<file path="config.mk">
export PLATFORM = ihp-sg13g2
export DESIGN_NAME = sensor_packet_parser
export DESIGN_NICKNAME = d
export VERILOG_FILES = /design/src/rtl/sensor_packet_parser.sv
export SDC_FILE = /design/constraint.sdc
export NUM_CORES = 1
export LEC_CHECK = 0
export BUFFER_PORTS_ARGS = -buffer_cell sg13g2_buf_2
export CORE_AREA = 20 20 286 289
export CTS_BUF_LIST = sg13g2_buf_16
export DETAILED_ROUTE_END_ITERATION = 10
export DIE_AREA = 0 0 306 309
export PLACE_DENSITY_LB_ADDON = 0.08
export SYNTH_ARGS = -nofsm -noshare
export SYNTH_HDL_FRONTEND = slang
export SYNTH_SLANG_ARGS = --single-unit
</file>
<file path="constraint.sdc">
create_clock -name master_clock -period 3.1 [get_ports master_clock]
set_input_delay 0.31 -clock master_clock [delete_from_list [all_inputs] [get_ports master_clock]]
set_output_delay 0.31 -clock master_clock [all_outputs]
set_load 0.01 [all_outputs]
</file>
<file path="src/rtl/sensor_packet_parser.sv">
// ----------------------------------------------------------------------------
// sensor_packet_parser
//
// Purpose:
//   Parses sensor packets arriving on an AXI4-Stream slave. Each packet is
//     0xAAAAAAAA header, 0x00000000 dummy, timestamp, payload, 0x55555555 footer.
//   The payload is one of two kinds:
//     - raw mode: 512 words, each holding two 12-bit pixels. The pixels are
//       unpacked onto a pixel stream with a one-cycle valid qualifier.
//     - processed mode: 3 words that form a 48-bit C sum and a 48-bit D sum.
//       The sums are published when a good footer arrives.
//   In IDLE, the word 0xBBBBBBBB with s_tlast=1 marks the end of a frame.
//
// Ports:
//   master_clock       40 MHz clock. All logic runs on its rising edge.
//   resetn             Synchronous, active-low reset.
//   raw_mode           Payload type: 1 = raw pixels, 0 = processed sums.
//                      It is sampled when a header is accepted.
//   s_tdata/s_tvalid/s_tlast/s_tready
//                      AXI4-Stream slave input.
//   pix_data/pix_index/pix_valid
//                      Unpacked raw pixel stream. There is no backpressure.
//   time_stamp         Timestamp of the last accepted packet.
//   c_sum/d_sum/sum_valid
//                      Processed sums. sum_valid is a one-cycle pulse.
//   pkt_done           Pulse: a packet ended with a good footer.
//   frame_done         Pulse: a frame-end marker was received.
//   err_pulse          Pulse: a protocol error was detected.
//   dbg_state          Registered FSM state.
//                      IDLE=0, DUMMY=1, TSTAMP=2, RAW=3, PROC=4, FOOTER=5.
//   err_count          Saturating 16-bit error counter. This port exists only
//                      when SENSOR_PARSER_ERR_CNT_EN is defined.
//
// Build option:
//   SENSOR_PARSER_ERR_CNT_EN  Adds the err_count output and its counter.
// ----------------------------------------------------------------------------
module sensor_packet_parser (
  input  logic        master_clock,
  input  logic        resetn,
  input  logic        raw_mode,
  input  logic [31:0] s_tdata,
  input  logic        s_tvalid,
  input  logic        s_tlast,
  output logic        s_tready,
  output logic [11:0] pix_data,
  output logic [9:0]  pix_index,
  output logic        pix_valid,
  output logic [31:0] time_stamp,
  output logic [47:0] c_sum,
  output logic [47:0] d_sum,
  output logic        sum_valid,
  output logic        pkt_done,
  output logic        frame_done,
  output logic        err_pulse,
  output logic [3:0]  dbg_state
`ifdef SENSOR_PARSER_ERR_CNT_EN
  ,
  output logic [15:0] err_count
`endif
);

  localparam logic [31:0] HEADER_WORD    = 32'hAAAA_AAAA;
  localparam logic [31:0] DUMMY_WORD     = 32'h0000_0000;
  localparam logic [31:0] FRAME_END_WORD = 32'hBBBB_BBBB;
  localparam logic [31:0] FOOTER_WORD    = 32'h5555_5555;
  localparam logic [8:0]  LAST_RAW_WORD  = 9'd511;
  localparam logic [1:0]  LAST_PROC_WORD = 2'd2;

  typedef enum logic [3:0] {
    IDLE   = 4'd0,
    DUMMY  = 4'd1,
    TSTAMP = 4'd2,
    RAW    = 4'd3,
    PROC   = 4'd4,
    FOOTER = 4'd5
  } state_t;

  state_t state;
  state_t next_state;

  logic        beat;
  logic        hdr_accept;
  logic        ts_load;
  logic        raw_beat;
  logic        proc_beat;
  logic        err_next;
  logic        pkt_next;
  logic        frame_next;
  logic        sum_next;

  logic        raw_latched;
  logic [8:0]  raw_count;
  logic [1:0]  proc_count;
  logic [31:0] w0;
  logic [31:0] w1;
  logic [47:0] c_pend;
  logic [47:0] d_pend;
  logic [11:0] odd_data;
  logic        odd_pending;

  logic        pix_valid_q;
  logic        sum_valid_q;
  logic        pkt_done_q;
  logic        frame_done_q;
  logic        err_pulse_q;

  // A raw word is split over two cycles: the even pixel goes out first, then
  // the odd pixel. s_tready drops for one cycle in RAW while the odd pixel is
  // moved into the output register. This stops a new even pixel from
  // colliding with it. The 512th word moves the FSM to FOOTER with its odd
  // pixel still pending. That pixel is still emitted, and FOOTER keeps
  // s_tready high.
  assign s_tready = resetn && !((state == RAW) && odd_pending);
  assign beat     = s_tvalid && s_tready;

  // The pulse outputs are gated with resetn. This keeps them low for the
  // whole time reset is asserted, including the cycle before the first
  // reset edge.
  assign pix_valid  = pix_valid_q  && resetn;
  assign sum_valid  = sum_valid_q  && resetn;
  assign pkt_done   = pkt_done_q   && resetn;
  assign frame_done = frame_done_q && resetn;
  assign err_pulse  = err_pulse_q  && resetn;
  assign dbg_state  = state;

  always_ff @(posedge master_clock) begin
    if (!resetn) begin
      state <= IDLE;
    end else begin
      state <= next_state;
    end
  end

  // Next-state logic and one-cycle event strobes.
  // s_tlast inside a packet is treated as a framing error and takes priority
  // over the per-state handling.
  always_comb begin
    next_state = state;
    hdr_accept = 1'b0;
    ts_load    = 1'b0;
    raw_beat   = 1'b0;
    proc_beat  = 1'b0;
    err_next   = 1'b0;
    pkt_next   = 1'b0;
    frame_next = 1'b0;
    sum_next   = 1'b0;

    if (beat) begin
      if ((state != IDLE) && s_tlast) begin
        err_next   = 1'b1;
        next_state = IDLE;
      end else begin
        case (state)
          IDLE: begin
            if (s_tdata == HEADER_WORD) begin
              hdr_accept = 1'b1;
              next_state = DUMMY;
            end else if ((s_tdata == FRAME_END_WORD) && s_tlast) begin
              frame_next = 1'b1;
            end else begin
              err_next = 1'b1;
            end
          end
          DUMMY: begin
            if (s_tdata == DUMMY_WORD) begin
              next_state = TSTAMP;
            end else begin
              err_next   = 1'b1;
              next_state = IDLE;
            end
          end
          TSTAMP: begin
            ts_load    = 1'b1;
            next_state = raw_latched ? RAW : PROC;
          end
          RAW: begin
            raw_beat = 1'b1;
            if (raw_count == LAST_RAW_WORD) begin
              next_state = FOOTER;
            end
          end
          PROC: begin
            proc_beat = 1'b1;
            if (proc_count == LAST_PROC_WORD) begin
              next_state = FOOTER;
            end
          end
          FOOTER: begin
            if (s_tdata == FOOTER_WORD) begin
              pkt_next = 1'b1;
              sum_next = !raw_latched;
            end else begin
              err_next = 1'b1;
            end
            next_state = IDLE;
          end
          default: begin
            next_state = IDLE;
          end
        endcase
      end
    end
  end

  // Datapath registers.
  // The sums are built into c_pend/d_pend as the payload arrives. They are
  // copied to c_sum/d_sum only on a good footer, so a bad packet leaves the
  // published sums untouched.
  always_ff @(posedge master_clock) begin
    if (!resetn) begin
      raw_latched  <= 1'b0;
      raw_count    <= '0;
      proc_count   <= '0;
      w0           <= '0;
      w1           <= '0;
      c_pend       <= '0;
      d_pend       <= '0;
      odd_data     <= '0;
      odd_pending  <= 1'b0;
      time_stamp   <= '0;
      c_sum        <= '0;
      d_sum        <= '0;
      pix_data     <= '0;
      pix_index    <= '0;
      pix_valid_q  <= 1'b0;
      sum_valid_q  <= 1'b0;
      pkt_done_q   <= 1'b0;
      frame_done_q <= 1'b0;
      err_pulse_q  <= 1'b0;
    end else begin
      pix_valid_q  <= 1'b0;
      sum_valid_q  <= sum_next;
      pkt_done_q   <= pkt_next;
      frame_done_q <= frame_next;
      err_pulse_q  <= err_next;

      if (hdr_accept) begin
        raw_latched <= raw_mode;
      end

      if (ts_load) begin
        time_stamp <= s_tdata;
        raw_count  <= '0;
        proc_count <= '0;
      end

      if (raw_beat) begin
        pix_data    <= s_tdata[27:16];
        pix_index   <= {raw_count, 1'b0};
        pix_valid_q <= 1'b1;
        odd_data    <= s_tdata[11:0];
        odd_pending <= 1'b1;
        raw_count   <= raw_count + 9'd1;
      end else if (odd_pending) begin
        pix_data    <= odd_data;
        pix_index   <= {pix_index[9:1], 1'b1};
        pix_valid_q <= 1'b1;
        odd_pending <= 1'b0;
      end

      if (proc_beat) begin
        case (proc_count)
          2'd0:    w0 <= s_tdata;
          2'd1:    w1 <= s_tdata;
          default: begin
            c_pend <= {w1[15:0], w0};
            d_pend <= {s_tdata, w1[31:16]};
          end
        endcase
        proc_count <= proc_count + 2'd1;
      end

      if (sum_next) begin
        c_sum <= c_pend;
        d_sum <= d_pend;
      end
    end
  end

`ifdef SENSOR_PARSER_ERR_CNT_EN
  // The counter saturates so that a long error storm cannot wrap it back to
  // a small, misleading value.
  always_ff @(posedge master_clock) begin
    if (!resetn) begin
      err_count <= '0;
    end else if (err_next && (err_count != 16'hFFFF)) begin
      err_count <= err_count + 16'd1;
    end
  end
`endif

endmodule

</file>
# == After elaboration in Yosys (flattened, before gate mapping) ==
# Index checks and enable logic that the tools add are counted.
# totals
in_bits,37
wordCells,113
out_inout_bits,160
register_bits,344
# classes
bitwise_logic,5
n_mux,43
n_addsub,2
reduce_logical,28
n_eq_ne,14
# op_table
cell,count
$eq A32 B32 Y1 const B,2
$eq A32 B31 Y1 const B,1
$logic_not A32 Y1,1
$mux W1,28
$mux W12,2
$pmux W4 S5,1
$mux W9,2
$mux W4,4
$logic_and A1 B1 Y1,10
$mux W10,1
$add A9 B1 Y9 const B,1
$eq A9 B9 Y1 const B,1
$eq A4 B2 Y1 const B,2
$eq A4 B3 Y1 const B,2
$reduce_and A2 Y1,4
$mux W2,3
$ne A3 B3 Y1 const B,2
$reduce_bool A2 Y1,3
$not A1 Y1,5
$reduce_or A5 Y1,1
$eq A4 B1 Y1 const B,1
$logic_not A4 Y1,1
$reduce_and A4 Y1,1
$reduce_bool A4 Y1,1
other kinds (10),12

# == Depth between registers and ports, before layout ==
# Gate-level depths: netlist of run 1.
# depth
depth_word,8
depth_mapped,11
ltp_nobuf,7

# == Worst setup path after synthesis of run 1 ==
# Ideal clock, no wire load.
# synth_path
path_kind,in2reg
from,input s_tdata[23]
to,register c_sum[0]
setup_slack_ns,1.540
stages,9
setup_ns,0.122
arrival_ns,1.438
cell_sequence,buf_2 nor4_2 nand4_1 or2_2 nor4_2 buf_8 buf_16 buf_16 mux2_1
# synth_via
elab_chain_len,5
# synth_rtl
item,line,text
from (decl),41,"input logic [31:0] s_tdata,"
$eq A32 B31 Y1,189,if (s_tdata == FOOTER_WORD) begin
$mux W1,189,
$mux W1,153,case (state)
$mux W1,149,if ((state != IDLE) && s_tlast) begin
$mux W1,148,if (beat) begin
to (signal assigned),274,c_sum <= c_pend;
to (decl),49,"output logic [47:0] c_sum,"
# No other way between the ends.
# A chain may end at the register's enable or synchronous reset.

# == Worst setup path in the final report of run 1 ==
# layout_path
from,register state[2] (netlist: dbg_state[2])
to,register d_sum[39]
# layout_via
elab_chain_len,6
# layout_rtl
item,line,text
from (decl),78,state_t state;
from (signal assigned),130,state <= next_state;
$eq A4 B2 Y1,113,assign s_tready = resetn && !((state == RAW) && odd_pending);
$logic_and A1 B1 Y1,113,
$logic_not A1 Y1,113,
$logic_and A1 B1 Y1,113,
$logic_and A1 B1 Y1,114,assign beat = s_tvalid && s_tready;
$mux W1 (*),148,
to (signal assigned),275,d_sum <= d_pend;
to (decl),50,"output logic [47:0] d_sum,"
# Every way passes the cells marked *; elsewhere a longest branch is shown, timed or not.

==> run_results.csv, run 1 <==
group,metric,value,unit
timing,maxSlewViolCount,0,
timing,post-route-min-period,2.24,ns
global_routing,grt_pass1_wl,97.0,mm
timing,final-hold-violation-count,0,
finish,layout.nets,2149,
die,rows,70,
worst_setup_path,crit_path_start,"dbg_state[2]",
placement,place_area,33600,um2
placement,place_inst,2058,
finish,utilization,0.516,
global_routing,grt_pass1_vias,12600,
pwr,pwr_density_cell,281,nW/um2
finish,seqCellArea,16800,um2
placement,hpwl,52.0,mm
logic_synthesis,synthFlopType,"dfrbpq_1",
worst_setup_path,critPathSlowestCell,"nor4_2",
timing,tns,0,ns
worst_setup_path,regToRegSetupSlack,0.86,ns
clock_network,clk_path_buf_depth,3,
worst_setup_path,slowest_delay,0.41,ns
worst_setup_path,required,3.25,ns
job,max-cap-violations,0,
worst_setup_path,critPathArrivalTime,2.39,ns
logic_synthesis,seq_area_frac_synth,0.557,
global_routing,antenna_found_initial,0,
timing,worst_slack,0.864,ns
logic_synthesis,syn_area_per_cell,20.0,um2
worst_setup_path,reg2reg_depth,10,
detailed_routing,vias_per_cell,5.54,
pwr,ir_drop,5.11,mV
finish,fin_area,36200,um2
detailed_routing,drt_iter0_markers,599,
finish,n_antenna_cell,0,
timing,max_freq,447,MHz
clock_network,post-cts-setup-buffers,0,
timing,drv_fanout,0,
die,die_h,309,um
global_routing,grt_max_degree,9,
global_routing,grt_usage,0.0909,
worst_setup_path,cp_max_fo,8,
timing,slew-limit-headroom,0.773,
worst_setup_path,reg2reg_from,"dbg_state[2]",
die,nWellTaps,0,
worst_setup_path,rr_endpoint,"d_sum[39]",
finish,layoutNonFillerInstCount,2116,
finish,n_fill_cell,3934,
logic_synthesis,ys_warn_count,1,
clock_network,cts_buffers,52,
hold_path,whs_path_depth,3,
timing,rsz0062_at_grt,"false",
pwr,leakage,2.33,uW
timing,worst_pin_slew,0.570,ns
worst_setup_path,cp-end-kind,"flip-flop",
clock_network,cts_tree,"done",
clock_network,clk_latency,0.28,ns
worst_setup_path,cp-start-kind,"flip-flop",
logic_synthesis,syn_inst,1506,
logic_synthesis,syn-cell-area,30200,um2
clock_network,path_clk_slew,0.03,ns
clock_network,cts.sinks,343,
detailed_routing,dr.pass1.iters,5,
placement,port_buffers,195,
die,die_x,306,um
finish,multi_input_area,11200,um2
die,core-area,70200,um2
run_status,status,"complete, no violations",
finish,drive_gt1_frac,0.131,
worst_setup_path,crit_path_end,"d_sum[39]",
die,initial_core_util,0.429,
die,dieArea,94600,um2
detailed_routing,routedWlPerCell,31.0,um
timing,clock_skew,0.0104,ns
clock_network,cts_resized,0,
die,io_pins,197,
clock_network,ctsHoldBuffers,0,
timing,setup_viol,0,
clock_network,cts_root_buffer,"buf_16",
detailed_routing,vias,11700,
worst_setup_path,critPathKind,"reg -> reg",
detailed_routing,route.detailed.drc,0,
logic_synthesis,synth_cell_types,39,
detailed_routing,ant_nets,0,
logic_synthesis,ys_seq_elements,343,
placement,gp_congestion,0.546,
finish,syn2layout_area_growth,20.2,%
hold_path,hp-class,"in -> reg",
clock_network,htree_num_levels,3,
global_routing,overflow,0,
worst_setup_path,crit_chain,"buf_1 -> nor2b_2 -> a21o_1 -> inv_8 -> nand3_1 -> nor4_2 -> buf_2 -> buf_2 -> buf_1 -> mux2_1",
timing,fin_crit_sh,0.721,
placement,pre_cts_slack,0.529,ns
detailed_routing,totalWireLength,65.6,mm
cell families (layout without fill, tap and decap cells):
| kind of cell | count (synthesis) | after routing | share of synthesized area |
|---|---|---|---|
| multiplexers | 239 | 239 | 0.144 |
| buffers and inverters | 181 | 449 | 0.0722 |
| other | 2 | 344 | 0.000481 |
| AO/OA/AOI/OAI | 188 | 188 | 0.0574 |
| flip-flops | 343 | 343 | 0.557 |
| AND/OR/NAND/NOR | 552 | 552 | 0.168 |
| XOR/XNOR | 1 | 1 | 0.000481 |
cells in the mapped netlist, types with 3 or more instances:
cell	n	share of area
nor2b_1	3	0.00090
nand2b_1	3	0.00090
nand4_1	16	0.0058
inv_1	18	0.0032
buf_8	20	0.016
nor2_1	35	0.0084
buf_16	8	0.012
a21oi_1	94	0.028
nand3_1	81	0.024
mux2_1	230	0.14
o21ai_1	87	0.026
buf_4	16	0.0077
mux2_2	9	0.0060
nor3_1	16	0.0048
dfrbpq_1	343	0.56
buf_2	38	0.011
buf_1	70	0.017
a21o_1	3	0.0013
nor4_1	17	0.0061
and2_1	330	0.099
dlygate4sd2_1	9	0.0043
nor4_2	5	0.0036
nand2_1	31	0.0075
and4_1	3	0.0014
metrics by stage:
step | hold WS (ns) | power [uW]
after CTS | 0.232 | 10200
final | 0.268 | 10200
after global placement | 0.283 | 6220
after floorplan | 0.273 | 6180
after detailed placement | 0.289 | 6220
after global routing | 0.255 | 10400
state kept, by name, indices dropped and copies added, names as in the netlist, 2 cells and up:
| register | flops |
|---|---|
| time_stamp | 32 |
| d_sum | 48 |
| w0 | 32 |
| proc_count | 2 |
| dbg_state | 3 |
| c_pend | 48 |
| raw_count | 9 |
| pix_index | 10 |
| pix_data | 12 |
| odd_data | 12 |
| d_pend | 48 |
| w1 | 32 |
| c_sum | 48 |
power breakdown:
part,internal (uW),switching [uW],total [uW]
sequential,6000,0.104,6000
combinational,31.0,151,182
clock,2670,1350,4020
total,8700,1500,10200
critical path, delay by kind of cell (launching register included):
family                 cells  cell delay [ns]
AOI/OAI and AO/OA          1             0.22
muxes                      1             0.21
buffers and inverters      5             0.90
DFF                        1             0.17
and+or+nand+nor            3             0.62
per-layer routing:
metal | vias up | global-route usage | wire (um)
Metal4 | 2 | 0.00155 | 1490
Metal1 | 6247 | - | -
Metal2 | 5284 | 0.211 | 32300
Metal5 | - | 0 | 4
Metal3 | 193 | 0.157 | 31900
cell type report:
type	count	area share
tie	344	0.0689
clock inverter	1	0.000150
multi-input combinational	980	0.308
clock buffer	57	0.0714
sequential	343	0.464
inverter	20	0.00351
timing repair buffer	371	0.0843
how the worst min path moves through the flow:
stage | to | startpoint | slack (ns)
floorplan | raw_count[3] | raw_count[3] | 0.27
global placement | pix_index[6] | pix_index[6] | 0.28
detailed placement | pix_index[2] | pix_index[2] | 0.29
CTS | odd_data[3] | s_tdata[3] | 0.23
global route | odd_data[3] | s_tdata[3] | 0.25
finish | odd_data[3] | s_tdata[3] | 0.27
cell usage in the layout (no fill, tap or decap), types with 2 or more instances in the layout:
cell type  instances
a21o_1             3
a22oi_1            2
inv_1             19
mux2_2             9
tiehi            343
nand4_1           16
nand3_1           81
nor3_1            16
and2_1           330
or2_1              2
buf_16            57
nor4_2             5
buf_2            200
and3_1             2
nor2b_1            3
nand2_1           31
nand2b_1           3
or2_2              2
mux2_1           230
a21oi_1           94
nand3b_1           2
and4_1             3
a221oi_1           2
dfrbpq_1         343
nor2_1            35
nor4_1            17
buf_1            171
o21ai_1           87
No activity file was read; power rests on OpenSTA's default activity.
==> run 2, diff against run 1 <==
clock period = 2 ns   (was 3.1 ns; I/O delays follow)
==> run 2 against run 1 <==
Design area rose by 2.1%. Wire length fell by 3.0%. Critical path depth rose by 1. Hold slack got worse by 0.066 ns. Sequential share of layout area fell by 0.96 points. Largest power group unchanged. Sequential cell count did not move. Via count fell by 0.26%. Clock skew fell by 0.0028 ns. Combinational power rose by 81%. Setup slack got worse by 0.70 ns.
==> run_results.csv, run 2 (synthesized netlist as in run 1, its figures left out) <==
group,metric,value,unit
run_status,status,"complete, no violations",
die,io_pins,197,
pwr,p_switching,2360,uW
finish,syn2layout_area_growth,22.7,%
global_routing,grt_pass1_wl,93.8,mm
clock_network,cts_tree,"done",
timing,clock_skew,0.00765,ns
detailed_routing,vias_per_cell,5.38,
detailed_routing,drt_iter0_markers,477,
die,nWellTaps,0,
worst_setup_path,cp_max_fo,8,
die,initial_core_util,0.429,
detailed_routing,routedWlPerCell,29.3,um
finish,layoutNonFillerInstCount,2172,
timing,maxSlewViolCount,0,
detailed_routing,dr.pass1.iters,4,
global_routing,antenna_found_initial,0,
worst_setup_path,required,2.15,ns
pwr,pwr_density_cell,429,nW/um2
worst_setup_path,critPathKind,"reg -> reg",
timing,timing.hold.ws,0.202,ns
pwr,p_sw_frac,0.149,
clock_network,cts.sinks,343,
detailed_routing,ant_nets,0,
pwr,clockPowerShare,0.393,
die,dieArea,94600,um2
hold_path,hp-class,"in -> reg",
timing,fin_crit_sh,0.917,
worst_setup_path,cp-start-kind,"flip-flop",
global_routing,overflow,0,
worst_setup_path,cp-end-kind,"flip-flop",
detailed_routing,vias,11700,
clock_network,clk_latency,0.28,ns
pwr,intPower,13500,uW
placement,port_buffers,195,
finish,layout_common_cells,"343 x dfrbpq_1, 343 x tiehi, 330 x and2_1",
clock_network,cts_root_buffer,"buf_16",
finish,drive_gt1_frac,0.144,
pwr,comb_power_share,0.021,
clock_network,path_clk_slew,0.03,ns
global_routing,grt_pass1_vias,12500,
clock_network,cts_buffers,52,
timing,worst_pin_slew,0.457,ns
finish,utilization,0.527,
timing,drv_fanout,0,
clock_network,ctsHoldBuffers,0,
detailed_routing,route.detailed.drc,0,
timing,setup_viol,0,
pwr,leakage,2.29,uW
timing,post-route-min-period,1.83,ns
timing,rsz0062_at_grt,"false",
placement,place_area,34400,um2
detailed_routing,totalWireLength,63.7,mm
finish,fin_area,37000,um2
global_routing,grt_usage,0.0874,
finish,layout.nets,2205,
pwr,seqPwrFrac,0.586,
die,rows,70,
placement,hpwl,49.3,mm
die,core-area,70200,um2
timing,slew-limit-headroom,0.818,
die,die_x,306,um
finish,n_antenna_cell,0,
placement,place_inst,2109,
job,max-cap-violations,0,
clock_network,htree_num_levels,3,
clock_network,clk_path_buf_depth,3,
die,die_h,309,um
global_routing,grt_max_degree,9,
pwr,ir_drop,11.6,mV
placement,gp_congestion,0.535,
timing,max_freq,546,MHz
timing,final-hold-violation-count,0,
worst_setup_path,critPathArrivalTime,1.99,ns
run 2: changes by cell type in the layout (fill, tap and decap cells not counted):
cell   delta
buf_1    +21
buf_4     +7
buf_8    +18
buf_2    +10
run 2: final timing paths:
path | startpoint | end | slack, ns | depth (start not counted)
min reg2reg | pix_index[6] | pix_index[6] | 0.29 | 2
max reg2reg | dbg_state[0] | d_sum[21] | 0.17 | 11
max | dbg_state[0] | d_sum[21] | 0.17 | 11
min | s_tdata[15] | w1[15] | 0.20 | 3
run 2: stage by stage:
stage	worst slack, ns	power (uW)	setup TNS (ns)
after global placement	-0.0718	9700	-3.07
after floorplan	0.550	9580	0
final	0.167	15900	0
after CTS	0.0824	15900	0
after detailed placement	-0.0612	9690	-2.24
after global routing	0.0688	16200	0
run 2: layout make-up:
type,count,area (um2)
Sequential cell,343,16800
Clock buffer,57,2590
Timing Repair Buffer,427,3820
Fill cell,3894,33200
Multi-Input combinational cell,980,11200
Inverter,20,127
Tie cell,344,2500
Clock inverter,1,5.44
run 2: critical path, stage by stage, from the launching register on:
cell,delay [ns]
dfrbpq_1,0.21
and2_1,0.10
a21o_1,0.17
inv_8,0.03
buf_1,0.18
nand3_1,0.16
nor4_2,0.20
buf_8,0.14
buf_8,0.09
buf_4,0.09
buf_2,0.14
mux2_1,0.19
run 2: power by group through the flow:
| stage | logic, uW | registers (uW) | clock network (uW) |
|---|---|---|---|
| finish | 329 | 9300 | 6240 |
| CTS | 325 | 9290 | 6300 |
| global placement | 324 | 9370 | 0 |
| detailed placement | 324 | 9370 | 0 |
| global route | 373 | 9290 | 6550 |
| floorplan | 212 | 9370 | 0 |
run 2: repair_timing:
| action | CTS | global route |
|---|---|---|
| endpoints found under the setup margin | 62 | 12 |
| resized for setup | 0 | 1 |
| setup buffers | 2 | 3 |
| pin swaps | 0 | 1 |
run 2: per-layer routing:
| layer | wire length (um) | GRT usage | share of wire |
|---|---|---|---|
| Metal2 | 32000 | 0.202 | 0.50 |
| Metal3 | 30400 | 0.150 | 0.48 |
| Metal4 | 1070 | 0.00164 | 0.017 |
| Metal5 | 227 | 0.00119 | 0.0036 |
==> run 3, diff against run 2 <==
CORE_AREA = 20 20 250 253   (was 20 20 286 289)
DIE_AREA = 0 0 270 273   (was 0 0 306 309)
RECOVER_POWER = 50   (was default)
clock period = 1.97 ns   (was 2 ns; I/O delays follow)
==> run 3 against run 2 <==
Register-to-register slack better by 0.04 ns. Die area shrank 22%. Sequential cell count stayed put. Largest cell class unchanged. Combinational power about the same. Core utilization is 17 points higher.
==> run_results.csv, run 3 (synthesized netlist as in run 1, its figures left out) <==
group,metric,value,unit
run_status,status,"complete, no violations",
detailed_routing,ant_nets,0,
finish,layout_common_cells,"361 x buf_1, 343 x dfrbpq_1, 343 x tiehi",
clock_network,htree_num_levels,3,
clock_network,cts_root_buffer,"buf_16",
worst_setup_path,regToRegSetupSlack,0.20,ns
global_routing,overflow,0,
global_routing,grt_pass1_vias,12700,
detailed_routing,vias_per_cell,5.46,
die,dieArea,73700,um2
detailed_routing,route.detailed.drc,0,
pwr,leakage,1.19,uW
finish,drive_gt1_frac,0.0571,
pwr,pwr_density_cell,442,nW/um2
global_routing,antenna_found_initial,0,
global_routing,grt_pass1_wl,91.5,mm
worst_setup_path,cpMostUsedCell,"buf_1",
worst_setup_path,cp-end-kind,"flip-flop",
die,die_x,270,um
die,initial_core_util,0.580,
timing,fin_crit_sh,0.897,
finish,final_common_cell,"buf_1",
worst_setup_path,slowest_delay,0.23,ns
clock_network,path_clk_slew,0.03,ns
clock_network,ctsHoldBuffers,0,
die,die_h,273,um
pwr,ir_drop,7.55,mV
worst_setup_path,path_buf_inv,5,
worst_setup_path,reg2reg_from,"dbg_state[2]",
die,rows,60,
timing,rsz0062_at_grt,"false",
die,core-area,52000,um2
worst_setup_path,cp-start-kind,"flip-flop",
placement,gp_congestion,0.559,
worst_setup_path,critPathSlowestCell,"dfrbpq_1",
job,max-cap-violations,0,
finish,layout.nets,2188,
die,io_pins,197,
finish,multi_input_area,11100,um2
timing,max_freq,566,MHz
timing,post-route-min-period,1.77,ns
pwr,finalPower,16100,uW
timing,drv_fanout,0,
global_routing,grt_max_degree,9,
clock_network,cts_resized,0,
global_routing,grt_usage,0.108,
worst_setup_path,crit_path_end,"pix_data[4]",
worst_setup_path,critPathArrivalTime,1.90,ns
placement,hpwl,46.5,mm
timing,tns,0,ns
finish,seqCellArea,16800,um2
hold_path,hp-class,"in -> reg",
clock_network,cts.sinks,343,
worst_setup_path,reg2reg_depth,10,
finish,syn2layout_area_growth,20.3,%
worst_setup_path,crit_path_start,"dbg_state[2]",
worst_setup_path,rr_endpoint,"pix_data[4]",
clock_network,post-cts-setup-buffers,0,
worst_setup_path,cp_max_fo,7,
detailed_routing,drt_iter0_markers,562,
clock_network,cts_tree,"done",
worst_setup_path,crit_chain,"nor2b_1 -> a21o_1 -> inv_8 -> buf_1 -> nand4_1 -> inv_1 -> buf_1 -> buf_1 -> nor2_1 -> nor3_1",
timing,setup_viol,0,
placement,port_buffers,195,
detailed_routing,routedWlPerCell,28.1,um
timing,maxSlewViolCount,0,
detailed_routing,dr.pass1.iters,5,
timing,slew-limit-headroom,0.828,
detailed_routing,totalWireLength,60.6,mm
finish,n_fill_cell,2465,
worst_setup_path,required,2.10,ns
clock_network,clk_latency,0.27,ns
timing,clock_skew,0.00705,ns
worst_setup_path,crit_family,"buffers and inverters",
worst_setup_path,cp.depth,10,
worst_setup_path,critPathKind,"reg -> reg",
clock_network,cts_buffers,52,
die,nWellTaps,0,
detailed_routing,vias,11800,
finish,n_antenna_cell,0,
timing,worst_pin_slew,0.431,ns
clock_network,clk_path_buf_depth,3,
timing,final-hold-violation-count,0,
==> run 3: changes by cell type in the layout (fill, tap and decap cells not counted) <==
cell | before | now
inv_1 | 19 | 20
nor4_1 | 17 | 18
buf_4 | 7 | 2
inv_4 | 1 | 0
nor4_2 | 5 | 4
nor2b_1 | 3 | 4
buf_1 | 192 | 361
buf_8 | 18 | 3
buf_2 | 210 | 44
nor2b_2 | 1 | 0
==> run 3: routing by layer <==
layer / part of all wire / global-route usage / vias up / wire length (um)
Metal1: - / - / 6317 / -
Metal4: 0.030 / 0.00604 / 2 / 1850
Metal2: 0.49 / 0.246 / 5240 / 29700
Metal3: 0.48 / 0.185 / 215 / 29000
Metal5: 0.00038 / 0 / - / 23
==> run 3: worst min-delay path by stage <==
stage	endpoint	startpoint	cells past startpoint
final	sum_valid_q	s_tlast	3
after global routing	sum_valid_q	s_tlast	3
after CTS	sum_valid_q	s_tlast	3
after detailed placement	pix_index[8]	pix_index[8]	2
after global placement	pix_index[9]	pix_index[9]	2
after floorplan	raw_count[3]	raw_count[3]	1
==> run 3: area by class of cell <==
| class | instances | share of cell area |
|---|---|---|
| clock inverters | 1 | 0.000150 |
| multi-input cells | 980 | 0.307 |
| repair buffers | 410 | 0.0860 |
| flip-flops and latches | 343 | 0.463 |
| inverters | 20 | 0.00335 |
| clock buffers | 57 | 0.0713 |
| tie cells | 344 | 0.0688 |
==> run 3: stage by stage <==
step / instances / cell area (um2) / utilization / hold slack, ns / setup slack (ns)
2_1_floorplan: 1848 / 32600 / - / 0.273 / 0.523
3_3_place_gp: 2097 / 34000 / 0.654 / 0.279 / 0.194
3_5_place_dp: 2097 / 34000 / 0.654 / 0.288 / 0.166
4_1_cts: 2155 / 36600 / 0.703 / 0.183 / 0.281
5_1_grt: 2155 / 36300 / 0.697 / 0.189 / 0.0971
6_report: 2155 / 36300 / 0.697 / 0.213 / 0.203
==> run 3: worst min-delay path, stage by stage <==
cell	delay, ns
buf_2	0.07
nand2b_2	0.12
nor3_1	0.06
==> run 3: power breakdown <==
group	switching [uW]	internal (uW)	total [uW]
clock network	2080	4200	6280
registers	0.294	9440	9440
logic	273	56.5	330
total	2350	13700	16100
